## src/rtl/mul_pkg.sv

```systemverilog
// Shared types and constants for the radix-4 Booth sequential multiplier.
package mul_pkg;

  typedef enum logic [1:0] {
    ST_IDLE = 2'd0,
    ST_RUN  = 2'd1,
    ST_DONE = 2'd2
  } state_e;

  localparam logic [2:0] ZERO = 3'd0;
  localparam logic [2:0] P1   = 3'd1;
  localparam logic [2:0] P2   = 3'd2;
  localparam logic [2:0] N1   = 3'd3;
  localparam logic [2:0] N2   = 3'd4;

  // Accumulator headroom above W bits; covers |2M| plus |2M|<<2 without overflow.
  localparam int unsigned GUARD = 4;

  function automatic logic [2:0] booth_digit(input logic [2:0] grp);
    logic [2:0] dig;
    case (grp)
      3'b001, 3'b010: dig = P1;
      3'b011:         dig = P2;
      3'b100:         dig = N2;
      3'b101, 3'b110: dig = N1;
      default:        dig = ZERO;
    endcase
    return dig;
  endfunction

endpackage

```

## src/rtl/booth_csa_mul_seq_if.sv

```systemverilog
// Start/busy/done handshake and operand/product bus between control unit and multiplier.
interface booth_csa_mul_seq_if #(parameter int unsigned W = 32);
  logic         start;
  logic [W-1:0] multiplicand;
  logic [W-1:0] multiplier;
  logic         busy;
  logic         done;
  logic [W-1:0] product_hi;
  logic [W-1:0] product_lo;

  modport master (output start, multiplicand, multiplier,
                  input  busy, done, product_hi, product_lo);
  modport slave  (input  start, multiplicand, multiplier,
                  output busy, done, product_hi, product_lo);
endinterface

```

## src/rtl/booth_pp_sel.sv

```systemverilog
// Maps one radix-4 Booth recode group and M to a sign-extended W+GUARD-bit partial product.
module booth_pp_sel
  import mul_pkg::*;
#(
  parameter int unsigned W = 32
) (
  input  logic [2:0]       grp_i,
  input  logic [W-1:0]     m_i,
  output logic [W+GUARD-1:0] pp_o
);
  localparam int unsigned PW = W + GUARD;

  logic [PW-1:0] m_ext;
  assign m_ext = {{GUARD{m_i[W-1]}}, m_i};

  always_comb begin
    pp_o = '0;
    case (booth_digit(grp_i))
      P1:      pp_o = m_ext;
      P2:      pp_o = m_ext << 1;
      N1:      pp_o = -m_ext;
      N2:      pp_o = -(m_ext << 1);
      default: pp_o = '0;
    endcase
  end
endmodule

```

## src/rtl/booth_csa_mul_seq.sv

```systemverilog
// Sequential signed WxW multiplier: two Booth digits per cycle, one 3:2 CSA add, 4-bit shift.
module booth_csa_mul_seq
  import mul_pkg::*;
#(
  parameter int unsigned W = 32
) (
  input  logic              clock,
  input  logic              clear,
  booth_csa_mul_seq_if.slave mul_if
);
  localparam int unsigned ITER = W / 4;
  localparam int unsigned PW   = W + GUARD;
  localparam int unsigned CW   = (ITER > 1) ? $clog2(ITER) : 1;

  state_e        state_q, state_d;
  logic [W-1:0]  m_q, m_d;
  logic [W:0]    q_q, q_d;          // bit 0 holds q[-1] of the current pair
  logic [PW-1:0] acc_q, acc_d;
  logic [W-1:0]  lo_q, lo_d;
  logic [CW-1:0] cnt_q, cnt_d;
  logic          busy_q, busy_d;
  logic          done_q, done_d;
  logic [W-1:0]  hi_q, hi_d;
  logic [W-1:0]  plo_q, plo_d;

  logic [PW-1:0]   pp0_c, pp1_raw_c, pp1_c;
  logic [PW-1:0]   csa_s_c, csa_c_c, sum_c;
  logic [PW+W-1:0] shifted_c;
  logic [PW-1:0]   acc_sh_c;
  logic [W-1:0]    lo_sh_c;

  booth_pp_sel #(.W(W)) u_pp0 (.grp_i(q_q[2:0]), .m_i(m_q), .pp_o(pp0_c));
  booth_pp_sel #(.W(W)) u_pp1 (.grp_i(q_q[4:2]), .m_i(m_q), .pp_o(pp1_raw_c));

  assign pp1_c = pp1_raw_c << 2;

  // Three-operand add: carry-save compress, then one carry-propagate add.
  assign csa_s_c = acc_q ^ pp0_c ^ pp1_c;
  assign csa_c_c = ((acc_q & pp0_c) | (acc_q & pp1_c) | (pp0_c & pp1_c)) << 1;
  assign sum_c   = csa_s_c + csa_c_c;

  assign shifted_c           = $signed({sum_c, lo_q}) >>> GUARD;
  assign {acc_sh_c, lo_sh_c} = shifted_c;

  always_ff @(posedge clock or posedge clear) begin
    if (clear) begin
      state_q <= ST_IDLE;
      m_q     <= '0;
      q_q     <= '0;
      acc_q   <= '0;
      lo_q    <= '0;
      cnt_q   <= '0;
      busy_q  <= 1'b0;
      done_q  <= 1'b0;
      hi_q    <= '0;
      plo_q   <= '0;
    end else begin
      state_q <= state_d;
      m_q     <= m_d;
      q_q     <= q_d;
      acc_q   <= acc_d;
      lo_q    <= lo_d;
      cnt_q   <= cnt_d;
      busy_q  <= busy_d;
      done_q  <= done_d;
      hi_q    <= hi_d;
      plo_q   <= plo_d;
    end
  end

  always_comb begin
    state_d = state_q;
    m_d     = m_q;
    q_d     = q_q;
    acc_d   = acc_q;
    lo_d    = lo_q;
    cnt_d   = cnt_q;
    hi_d    = hi_q;
    plo_d   = plo_q;

    case (state_q)
      ST_RUN: begin
        acc_d = acc_sh_c;
        lo_d  = lo_sh_c;
        q_d   = q_q >> 4;
        cnt_d = cnt_q + CW'(1);
        if (cnt_q == CW'(ITER - 1)) begin
          hi_d    = acc_sh_c[W-1:0];
          plo_d   = lo_sh_c;
          state_d = ST_DONE;
        end
      end
      default: begin
        // IDLE and DONE both accept a new request; DONE otherwise falls back to IDLE.
        if (mul_if.start) begin
          m_d     = mul_if.multiplicand;
          q_d     = {mul_if.multiplier, 1'b0};
          acc_d   = '0;
          lo_d    = '0;
          cnt_d   = '0;
          state_d = ST_RUN;
        end else begin
          state_d = ST_IDLE;
        end
      end
    endcase

    busy_d = (state_d == ST_RUN);
    done_d = (state_d == ST_DONE);
  end

  assign mul_if.busy       = busy_q;
  assign mul_if.done       = done_q;
  assign mul_if.product_hi = hi_q;
  assign mul_if.product_lo = plo_q;
endmodule

```

## src/flat_wrapper.sv

```systemverilog
// flat-port wrapper written by rule: the top's interface ports become plain ports
module booth_csa_mul_seq_flat import mul_pkg::*;
#(
  parameter int unsigned W = 32
)
  (clock, clear, mul_if_start, mul_if_multiplicand, mul_if_multiplier, mul_if_busy, mul_if_done, mul_if_product_hi, mul_if_product_lo);
  booth_csa_mul_seq_if #(.W(W)) mul_if_i ();
  input  logic clock;
  input  logic clear;
  input wire logic [$bits(mul_if_i.start)-1:0] mul_if_start;
  input wire logic [$bits(mul_if_i.multiplicand)-1:0] mul_if_multiplicand;
  input wire logic [$bits(mul_if_i.multiplier)-1:0] mul_if_multiplier;
  output wire logic [$bits(mul_if_i.busy)-1:0] mul_if_busy;
  output wire logic [$bits(mul_if_i.done)-1:0] mul_if_done;
  output wire logic [$bits(mul_if_i.product_hi)-1:0] mul_if_product_hi;
  output wire logic [$bits(mul_if_i.product_lo)-1:0] mul_if_product_lo;
  assign mul_if_i.start = mul_if_start;
  assign mul_if_i.multiplicand = mul_if_multiplicand;
  assign mul_if_i.multiplier = mul_if_multiplier;
  assign mul_if_busy = mul_if_i.busy;
  assign mul_if_done = mul_if_i.done;
  assign mul_if_product_hi = mul_if_i.product_hi;
  assign mul_if_product_lo = mul_if_i.product_lo;
  booth_csa_mul_seq #(.W(W)) u_core (.clock(clock), .clear(clear), .mul_if(mul_if_i));
endmodule
```

## config.mk

```make
export PLATFORM = ihp-sg13g2
export DESIGN_NAME = booth_csa_mul_seq_flat
export DESIGN_NICKNAME = d
export VERILOG_FILES = /design/src/rtl/mul_pkg.sv /design/src/rtl/booth_csa_mul_seq_if.sv /design/src/rtl/booth_pp_sel.sv /design/src/rtl/booth_csa_mul_seq.sv /design/src/flat_wrapper.sv
export SDC_FILE = /design/constraint.sdc
export NUM_CORES = 1
export LEC_CHECK = 0
export BUFFER_PORTS_ARGS = -buffer_cell sg13g2_buf_4
export CORE_AREA = 25 25 337 340
export DETAILED_ROUTE_END_ITERATION = 6
export DIE_AREA = 0 0 362 365
export SETUP_SLACK_MARGIN = 0.02
export SYNTH_ARGS = -nofsm -noshare
export SYNTH_HDL_FRONTEND = slang
export SYNTH_HIERARCHICAL = 1
export SYNTH_SLANG_ARGS = --single-unit
```

## constraint.sdc

```tcl
create_clock -name clock -period 4.6 [get_ports clock]
set_clock_uncertainty 0.1 [all_clocks]
set_input_delay 0.69 -clock clock [delete_from_list [all_inputs] [get_ports clock]]
set_output_delay 0.69 -clock clock [all_outputs]
set_load 0.005 [all_outputs]
```

After elaboration in Yosys (flattened, before gate mapping)

Cells that the tools add are included.

Flip-flop bits (word level): 204
Bits in latches: 0
Bits in writable memories: 0
ROM bits: 0
Bits of input ports: 67
Word-level logic and storage cells: 68
Memories: 0

Add/sub/neg operators: 4
$mul: 0
Divide/modulo/power cells: 0
$lt $le $gt $ge: 0
Equality and inequality tests: 24
Shifts and indexed selects: 0
Mux-type cells: 15
Bitwise logic cells: 8
Reduce and logical (&&, ||, !) cells: 7

Operators by type and width:

| cell                                                                   | count |
|---|---|
| 36-bit case mux with 4 select lines                                    | 1 |
| 34-bit case mux with 4 select lines                                    | 1 |
| 35-bit AND                                                             | 3 |
| 36-bit 2-to-1 mux                                                      | 2 |
| 36-bit negation                                                        | 2 |
| 36-bit bitwise XOR                                                     | 2 |
| 35-bit bitwise OR                                                      | 2 |
| 33-bit 2-to-1 mux                                                      | 2 |
| 32-bit 2-to-1 mux                                                      | 2 |
| 36-bit adder                                                           | 1 |
| 3-bit equality test (second input constant)                            | 9 |
| 3-bit by 2-bit equality test with 1-bit output (second input constant) | 8 |
| 3-bit case mux with 4 select lines                                     | 2 |
| 3-bit by 1-bit equality test with 1-bit output (second input constant) | 4 |
| 2-bit OR reduction                                                     | 4 |
| 3-bit 2-to-1 mux                                                       | 2 |
| 2-bit by 1-bit equality test with 1-bit output (second input constant) | 2 |
| 2-bit 2-to-1 mux                                                       | 2 |
| 2-bit AND reduction                                                    | 2 |
| 3-bit by 1-bit adder with 3-bit output (second input constant)         | 1 |
| 2-bit equality test (second input constant)                            | 1 |
| 2-bit nonzero test                                                     | 1 |
| 1-bit 2-to-1 mux                                                       | 1 |
| 1-bit inverter                                                         | 1 |

Longest topological paths before layout

Gate-level depths: netlist of the first run.

Word-level depth: 10
Depth in mapped cells: 26

Cells and area by module

Netlist of the first run, hierarchy kept.

Modules (own cells, without submodules):

| module            | times used | cells each | area each (um^2) | sequential area each (um^2) |
|---|---|---|---|---|
| booth_csa_mul_seq | 1          | 1325       | 20710.5          | 9503.8 |
| booth_pp_sel      | 2          | 423        | 4129.0           | 0.0 |

Worst setup path after synthesis of the first run

Ideal clock, no wire load.

Path type: register to register
Start: reg u_core.m_q[2]
End: reg u_core.acc_q[28]
Setup time: 132 ps
Data arrival time: 3263 ps
Setup slack: 1105 ps
Cell stages (with the launch flop): 24
Clock period less this slack: 3495 ps
Cells stage by stage: dfrbpq_1 buf_1 or3_1 buf_1 a221oi_1 a221oi_1 a21oi_1 or2_1 xnor2_1 xnor2_1 a221oi_1 a22oi_1 a21oi_2 a221oi_1 a221oi_1 nor3_2 o21ai_1 o21ai_1 buf_4 a21oi_1 or4_1 a221oi_1 nand3b_1 nand4_1

Longest elaborated chain between the ends: 7
Elaborated cells on any way between the ends: 13
Classes of those cells: add/sub (3); mux (3); bitwise (7)

RTL lines:

| element                               | line                                   | source |
|---|---|---|
| start, declared                       | booth_csa_mul_seq.sv:16                | `logic [W-1:0] m_q, m_d;` |
| start signal, assigned                | booth_csa_mul_seq.sv:59                | `m_q <= m_d;` |
| 36-bit negation (on tied branches)    | booth_pp_sel.sv:22, booth_pp_sel.sv:21 |  |
| 36-bit case mux with 4 select lines * | booth_pp_sel.sv:18                     | `case (booth_digit(grp_i))` |
| named net u_core.pp0_c[4]             | booth_csa_mul_seq.sv:26                | `logic [PW-1:0] pp0_c, pp1_raw_c, pp1_c;` |
| 35-bit AND                            | booth_csa_mul_seq.sv:39                | `assign csa_c_c = ((acc_q & pp0_c) \| (acc_q & pp1_c) \| (pp0_c & pp1_c)) << 1;` |
| 35-bit bitwise OR (2 in series)       | booth_csa_mul_seq.sv:39                |  |
| 36-bit adder *                        | booth_csa_mul_seq.sv:40                | `assign sum_c = csa_s_c + csa_c_c;` |
| 36-bit 2-to-1 mux *                   | booth_csa_mul_seq.sv:81                | `case (state_q)` |
| end signal, assigned                  | booth_csa_mul_seq.sv:50                | `acc_q <= '0;` |
| end signal, assigned                  | booth_csa_mul_seq.sv:61                | `acc_q <= acc_d;` |
| end, declared                         | booth_csa_mul_seq.sv:18                | `logic [PW-1:0] acc_q, acc_d;` |

Mark *: on every way through the listed nets, which the timed path passes. The rest lies on a longest branch.
A chain may end at the register's enable or synchronous reset.

Worst setup path in the final report of the first run

Start: reg u_core.m_q[3]
End: reg u_core.acc_q[28]

The elaborated chain is that of the path after synthesis.

==> results of run 1 <==
flip-flops by register name, indices dropped and copies added, names as in the netlist:
| register | count |
|---|---|
| u_core/mul_if.done | 1 |
| u_core/m_q | 32 |
| u_core/cnt_q | 3 |
| u_core/lo_q | 28 |
| u_core/mul_if.product_lo | 32 |
| u_core/acc_q | 32 |
| u_core/mul_if.product_hi | 32 |
| u_core/state_q | 1 |
| u_core/q_q | 33 |
placed cells by master (no fill, tap or decap), types with 12 or more instances in the layout:
master,instances
mux2_1,79
a221oi_1,28
nor3_1,54
and2_1,27
xnor2_1,119
nand2b_1,65
nand3b_1,47
nor2b_1,48
or2_1,30
or3_1,12
nor4_2,14
inv_1,81
buf_1,268
nand2_1,233
o21ai_1,303
xor2_1,30
a21o_1,41
nor4_1,17
dfrbpq_1,194
nor2_1,159
buf_16,49
nand4_1,65
a22oi_1,55
nand3_1,67
buf_4,133
a21oi_1,172
layout make-up:
| cell class | instances | area share |
|---|---|---|
| clock buffer | 49 | 0.0665 |
| inverter | 79 | 0.0129 |
| clock inverter | 2 | 0.000326 |
| multi-input combinational | 1698 | 0.518 |
| sequential | 194 | 0.284 |
| timing repair buffer | 407 | 0.118 |
per-stage QoR:
step | utilization | instance area, um2 | TNS (ns) | worst slack, ns | instances
after detailed placement | 0.323 | 31200 | 0 | 0.226 | 2372
after global routing | 0.346 | 33400 | -0.0232 | -0.0232 | 2429
after CTS | 0.346 | 33400 | 0 | 0.243 | 2423
final | 0.346 | 33400 | 0 | 0.286 | 2429
after floorplan | - | 29000 | 0 | 0.312 | 2169
after global placement | 0.323 | 31200 | 0 | 0.343 | 2372
final timing paths:
kind | startpoint | depth (start not counted) | endpoint
max in group asynchronous | clear | 6 | u_core/lo_q[21]
min in group asynchronous | clear | 2 | u_core/mul_if.product_hi[29]
max reg2reg | u_core/m_q[3] | 24 | u_core/acc_q[28]
min reg2reg | u_core/mul_if.product_hi[7] | 2 | u_core/mul_if.product_hi[7]
max | u_core/m_q[3] | 24 | u_core/acc_q[28]
min | u_core/mul_if.product_hi[7] | 2 | u_core/mul_if.product_hi[7]
worst max-delay path, cell delays in order, from the launching register on:
cell      delay [ns]
dfrbpq_1        0.22
buf_1           0.23
buf_1           0.22
nor2b_1         0.14
a221oi_1        0.09
a221oi_1        0.17
a21oi_1         0.06
or2_1           0.16
xnor2_1         0.15
xnor2_1         0.27
a221oi_1        0.16
a22oi_1         0.14
a21oi_2         0.12
a221oi_1        0.22
a221oi_1        0.21
nor3_2          0.17
o21ai_1         0.14
o21ai_1         0.18
buf_2           0.15
buf_1           0.11
a221oi_1        0.10
or4_1           0.22
a221oi_1        0.24
nand3b_1        0.14
nand4_1         0.10
layer usage:
| layer | vias to the layer above | GRT usage | share of wire |
|---|---|---|---|
| Metal1 | 8237 | - | - |
| Metal2 | 7885 | 0.172 | 0.47 |
| Metal3 | 867 | 0.118 | 0.46 |
| Metal4 | 12 | 0.00396 | 0.067 |
| Metal5 | - | 0 | 0.0011 |
repair_timing:
action	4_1_cts	5_1_grt
setup endpoints to repair	0	6
setup buffers	0	6
gates resized for setup	0	0
==> flow_metrics.py, run 1 <==
metrics = {
    "die": {
        "start_util": 0.300,
        "die_h_um": 365,
        "core_um2": 96600,
        "tapCellCount": 0,
        "die_w_um": 362,
        "rows": 82,
        "die_area_um2": 132000,
        "ioPinCount": 133,
    },
    "global_routing": {
        "track_usage": 0.0720,
        "grt_pass1_vias": 16135,
        "antenna_found_initial": 1,
        "grt_max_degree": 17,
        "grt_pass1_wl_um": 113000,
        "grt-ovfl-total": 0,
    },
    "setup_path": {
        "cp-end-kind": "register",
        "critical_path.max_fanout": 7,
        "crit_type": "register to register",
        "worstSetupStartpointType": "register",
        "critPathArrivalTime_ns": 4.38,
        "worstPathRequired_ns": 4.67,
        "ff2ff_setup_slack_ns": 0.29,
    },
    "timing": {
        "maxSlewHeadroom": 0.782,
        "worst_slew_pin_slew_ns": 0.546,
        "fanout_violations": 1,
        "setup_viol": 0,
        "hold_ws_ns": 0.182,
        "min_period_over_period": 0.938,
        "maxSlewViolCount": 0,
        "finalCriticalPeriod_ns": 4.31,
        "hold_viol": 0,
        "fmax_mhz": 232,
    },
    "placed_design": {
        "hpwlAfterDp_um": 60900,
        "gp_congestion": 0.534,
        "port_buffers": 132,
    },
    "clock_tree": {
        "cts_max_level": 5,
        "cts_buffer_depth": 3,
        "clkTransAtPathRegs_ns": 0.02,
        "root_buffer": "buf_16",
        "cts_tree": "built",
        "cts.sinks": 194,
        "cts_hold_buf": 0,
        "clk_latency_ns": 0.31,
        "cts_made_buffers": 49,
    },
    "synth": {
        "syn_avg_cell_area_um2": 13.3,
        "syn_inst": 2169,
        "ys_warn_count": 6,
        "syn_area_um2": 29000,
        "syn_nets": 2236,
    },
    "finish": {
        "syn_to_final_growth_pct": 15.5,
        "final_layout_size_suffix_gt1_frac": 0.0852,
        "ff_latch_area_um2": 9500,
        "nets": 2496,
        "diodes": 0,
        "multi_input_area_um2": 17300,
        "n_fill_cell": 6321,
    },
    "drt": {
        "routedWlPerCell_um": 30.8,
        "drt-initial-drc-count": 1500,
        "wl_metal2_um": 35100,
        "drc": 0,
        "dr.pass1.iters": 5,
        "avgViaCountPerCell": 7.00,
        "route.metal3.wl_um": 34600,
        "wirelength_um": 74900,
        "ant_nets": 0,
        "dr_wl_metal4_um": 5040,
        "vias": 17001,
    },
    "outcome": {
        "status": "finished with violations",
        "violations": "max-fanout violations",
    },
    "min_path": {
        "min_path_type": "register to register",
    },
    "flow_run": {
        "cap_viol_max_count": 0,
    },
}
Power of run 1 is not shown: default switching activity piles up to over one toggle a cycle in this logic, so the estimate is an artifact.
==> inputs of run 2 (changes only) <==
PLACE_DENSITY = 0.49   (was default)
==> run 2 against run 1 <==
  * The run still ends with max-fanout violations unresolved
  * Final cell count up 0.21%
  * Maximum frequency up 6.0%
  * First-iteration DRC count down 35%
  * Register-to-register slack better by 0.25 ns
  * Global-route usage up 0.066 points
  * Critical path depth up 1
  * Utilization up 0.070 points
  * Wire length about the same
  * Non-clock buffer count up 5
  * Via count down 4.6%
  * Die area unchanged
  * Worst setup slack better by 0.25 ns
  * Critical path type unchanged
  * Critical endpoint unchanged
==> flow_metrics.py, run 2 (synthesized netlist as in run 1, its figures left out) <==
metrics = {
    "global_routing": {
        "grt_max_degree": 17,
        "antenna_found_initial": 0,
        "grt_pass1_wl_um": 112000,
        "grt_pass1_vias": 15905,
        "track_usage": 0.0726,
        "grt-ovfl-total": 0,
    },
    "die": {
        "die_h_um": 365,
        "die_area_um2": 132000,
        "die_w_um": 362,
        "start_util": 0.300,
        "tapCellCount": 0,
        "rows": 82,
        "ioPinCount": 133,
        "core_um2": 96600,
    },
    "clock_tree": {
        "root_buffer": "buf_16",
        "cts_made_buffers": 49,
        "cts_hold_buf": 0,
        "cts_buffer_depth": 3,
        "cts_tree": "built",
        "cts.sinks": 194,
        "clk_latency_ns": 0.33,
        "cts_max_level": 5,
        "clkTransAtPathRegs_ns": 0.02,
    },
    "timing": {
        "rsz0062_at_grt": "false",
        "worst_slew_pin_slew_ns": 0.535,
        "maxSlewHeadroom": 0.786,
        "fanout_violations": 1,
        "finalCriticalPeriod_ns": 4.07,
        "hold_viol": 0,
        "min_period_over_period": 0.885,
        "setup-tns-final_ns": 0,
        "setup_viol": 0,
        "maxSlewViolCount": 0,
        "fmax_mhz": 246,
    },
    "setup_path": {
        "setup.worst_path.start": "u_core/m_q[1]",
        "critical_path.max_fanout": 8,
        "ff2ff_setup_slack_ns": 0.53,
        "crit_top_cell": "a221oi_1",
        "worstReg2RegEnd": "u_core/acc_q[28]",
        "crit_path_end": "u_core/acc_q[28]",
        "worstSetupStartpointType": "register",
        "critPathArrivalTime_ns": 4.14,
        "rr_worst_depth": 25,
        "worstPathRequired_ns": 4.67,
        "cp-end-kind": "register",
        "crit_type": "register to register",
        "timing.rr.start": "u_core/m_q[1]",
        "max_stage_delay_ns": 0.25,
        "crit_slowest_cell": "dfrbpq_1",
    },
    "drt": {
        "vias": 16222,
        "wl_metal2_um": 37500,
        "wirelength_um": 74900,
        "dr_wl_metal4_um": 2530,
        "avgViaCountPerCell": 6.66,
        "route.metal3.wl_um": 34800,
        "dr.pass1.iters": 5,
        "drc": 0,
        "routedWlPerCell_um": 30.8,
        "ant_nets": 0,
        "drt-initial-drc-count": 979,
    },
    "placed_design": {
        "port_buffers": 132,
        "hpwlAfterDp_um": 60800,
        "dp_cells": 2373,
        "gp_congestion": 0.523,
    },
    "finish": {
        "final_layout_size_suffix_gt1_frac": 0.0920,
        "nets": 2501,
        "final_common_cell": "o21ai_1",
        "syn_to_final_growth_pct": 15.7,
        "mostFrequentLayoutCells": "303 x o21ai_1, 259 x buf_1, 233 x nand2_1, 194 x dfrbpq_1, 171 x a21oi_1",
        "largest_reg_flops": 33,
        "diodes": 0,
        "stdcell_count": 2434,
        "top_register": "u_core/q_q",
    },
    "outcome": {
        "violations": "max-fanout violations",
        "status": "finished with violations",
    },
    "flow_run": {
        "cap_viol_max_count": 0,
    },
    "min_path": {
        "min_path_type": "register to register",
    },
}
-- run 2: cell types whose count changed in the layout (fill, tap and decap cells not counted) --
cell	before	now
a21oi_1	172	171
a21oi_2	1	2
nor3_2	4	6
nor3_1	54	52
buf_2	5	20
buf_8	1	0
buf_1	268	259
-- run 2: repair_timing --
action / CTS / global route
setup buffers: 0 / 10
endpoints found under the setup margin: 0 / 9
resized for setup: 0 / 4
-- run 2: final cells by class --
cell class                 count  area, um2
clock inverter                 2       10.9
timing repair buffer         412       3990
fill                        6380      63000
multi-input combinational   1698      17400
clock buffer                  49       2220
inverter                      79        430
sequential                   194       9500
-- run 2: worst min-delay path by stage --
stage / start / endpoint / slack, ns / cells after the start
5_1_grt: u_core/lo_q[6] / u_core/mul_if.product_lo[2] / 0.19 / 1
3_3_place_gp: u_core/q_q[14] / u_core/q_q[10] / 0.18 / 2
6_report: u_core/q_q[14] / u_core/q_q[10] / 0.18 / 2
2_1_floorplan: u_core/q_q[14] / u_core/q_q[10] / 0.16 / 2
4_1_cts: u_core/lo_q[9] / u_core/lo_q[5] / 0.17 / 2
3_5_place_dp: u_core/q_q[17] / u_core/q_q[13] / 0.18 / 2
-- run 2: per-layer routing --
layer   part of all wire  GRT usage
Metal5            0.0014          0
Metal4             0.034    0.00211
Metal3              0.46      0.122
Metal2              0.50      0.172
-- run 2: worst max-delay path: cells and delay by family (launching register included) --
kind,cells,cell delay (ns)
compound gates,11,1.54
flops,1,0.25
xor+xnor,2,0.40
buf+inv,6,0.86
simple gates,6,0.75
-- run 2: metrics by stage --
step | hold slack, ns | utilization | instance area, um2 | setup WS (ns)
2_1_floorplan | 0.160 | - | 29000 | 0.312
4_1_cts | 0.169 | 0.346 | 33400 | 0.309
3_5_place_dp | 0.175 | 0.323 | 31200 | 0.437
5_1_grt | 0.191 | 0.347 | 33500 | 0.0279
6_report | 0.182 | 0.347 | 33500 | 0.531
3_3_place_gp | 0.175 | 0.323 | 31200 | 0.425
Power of run 2 is left out for the same reason.
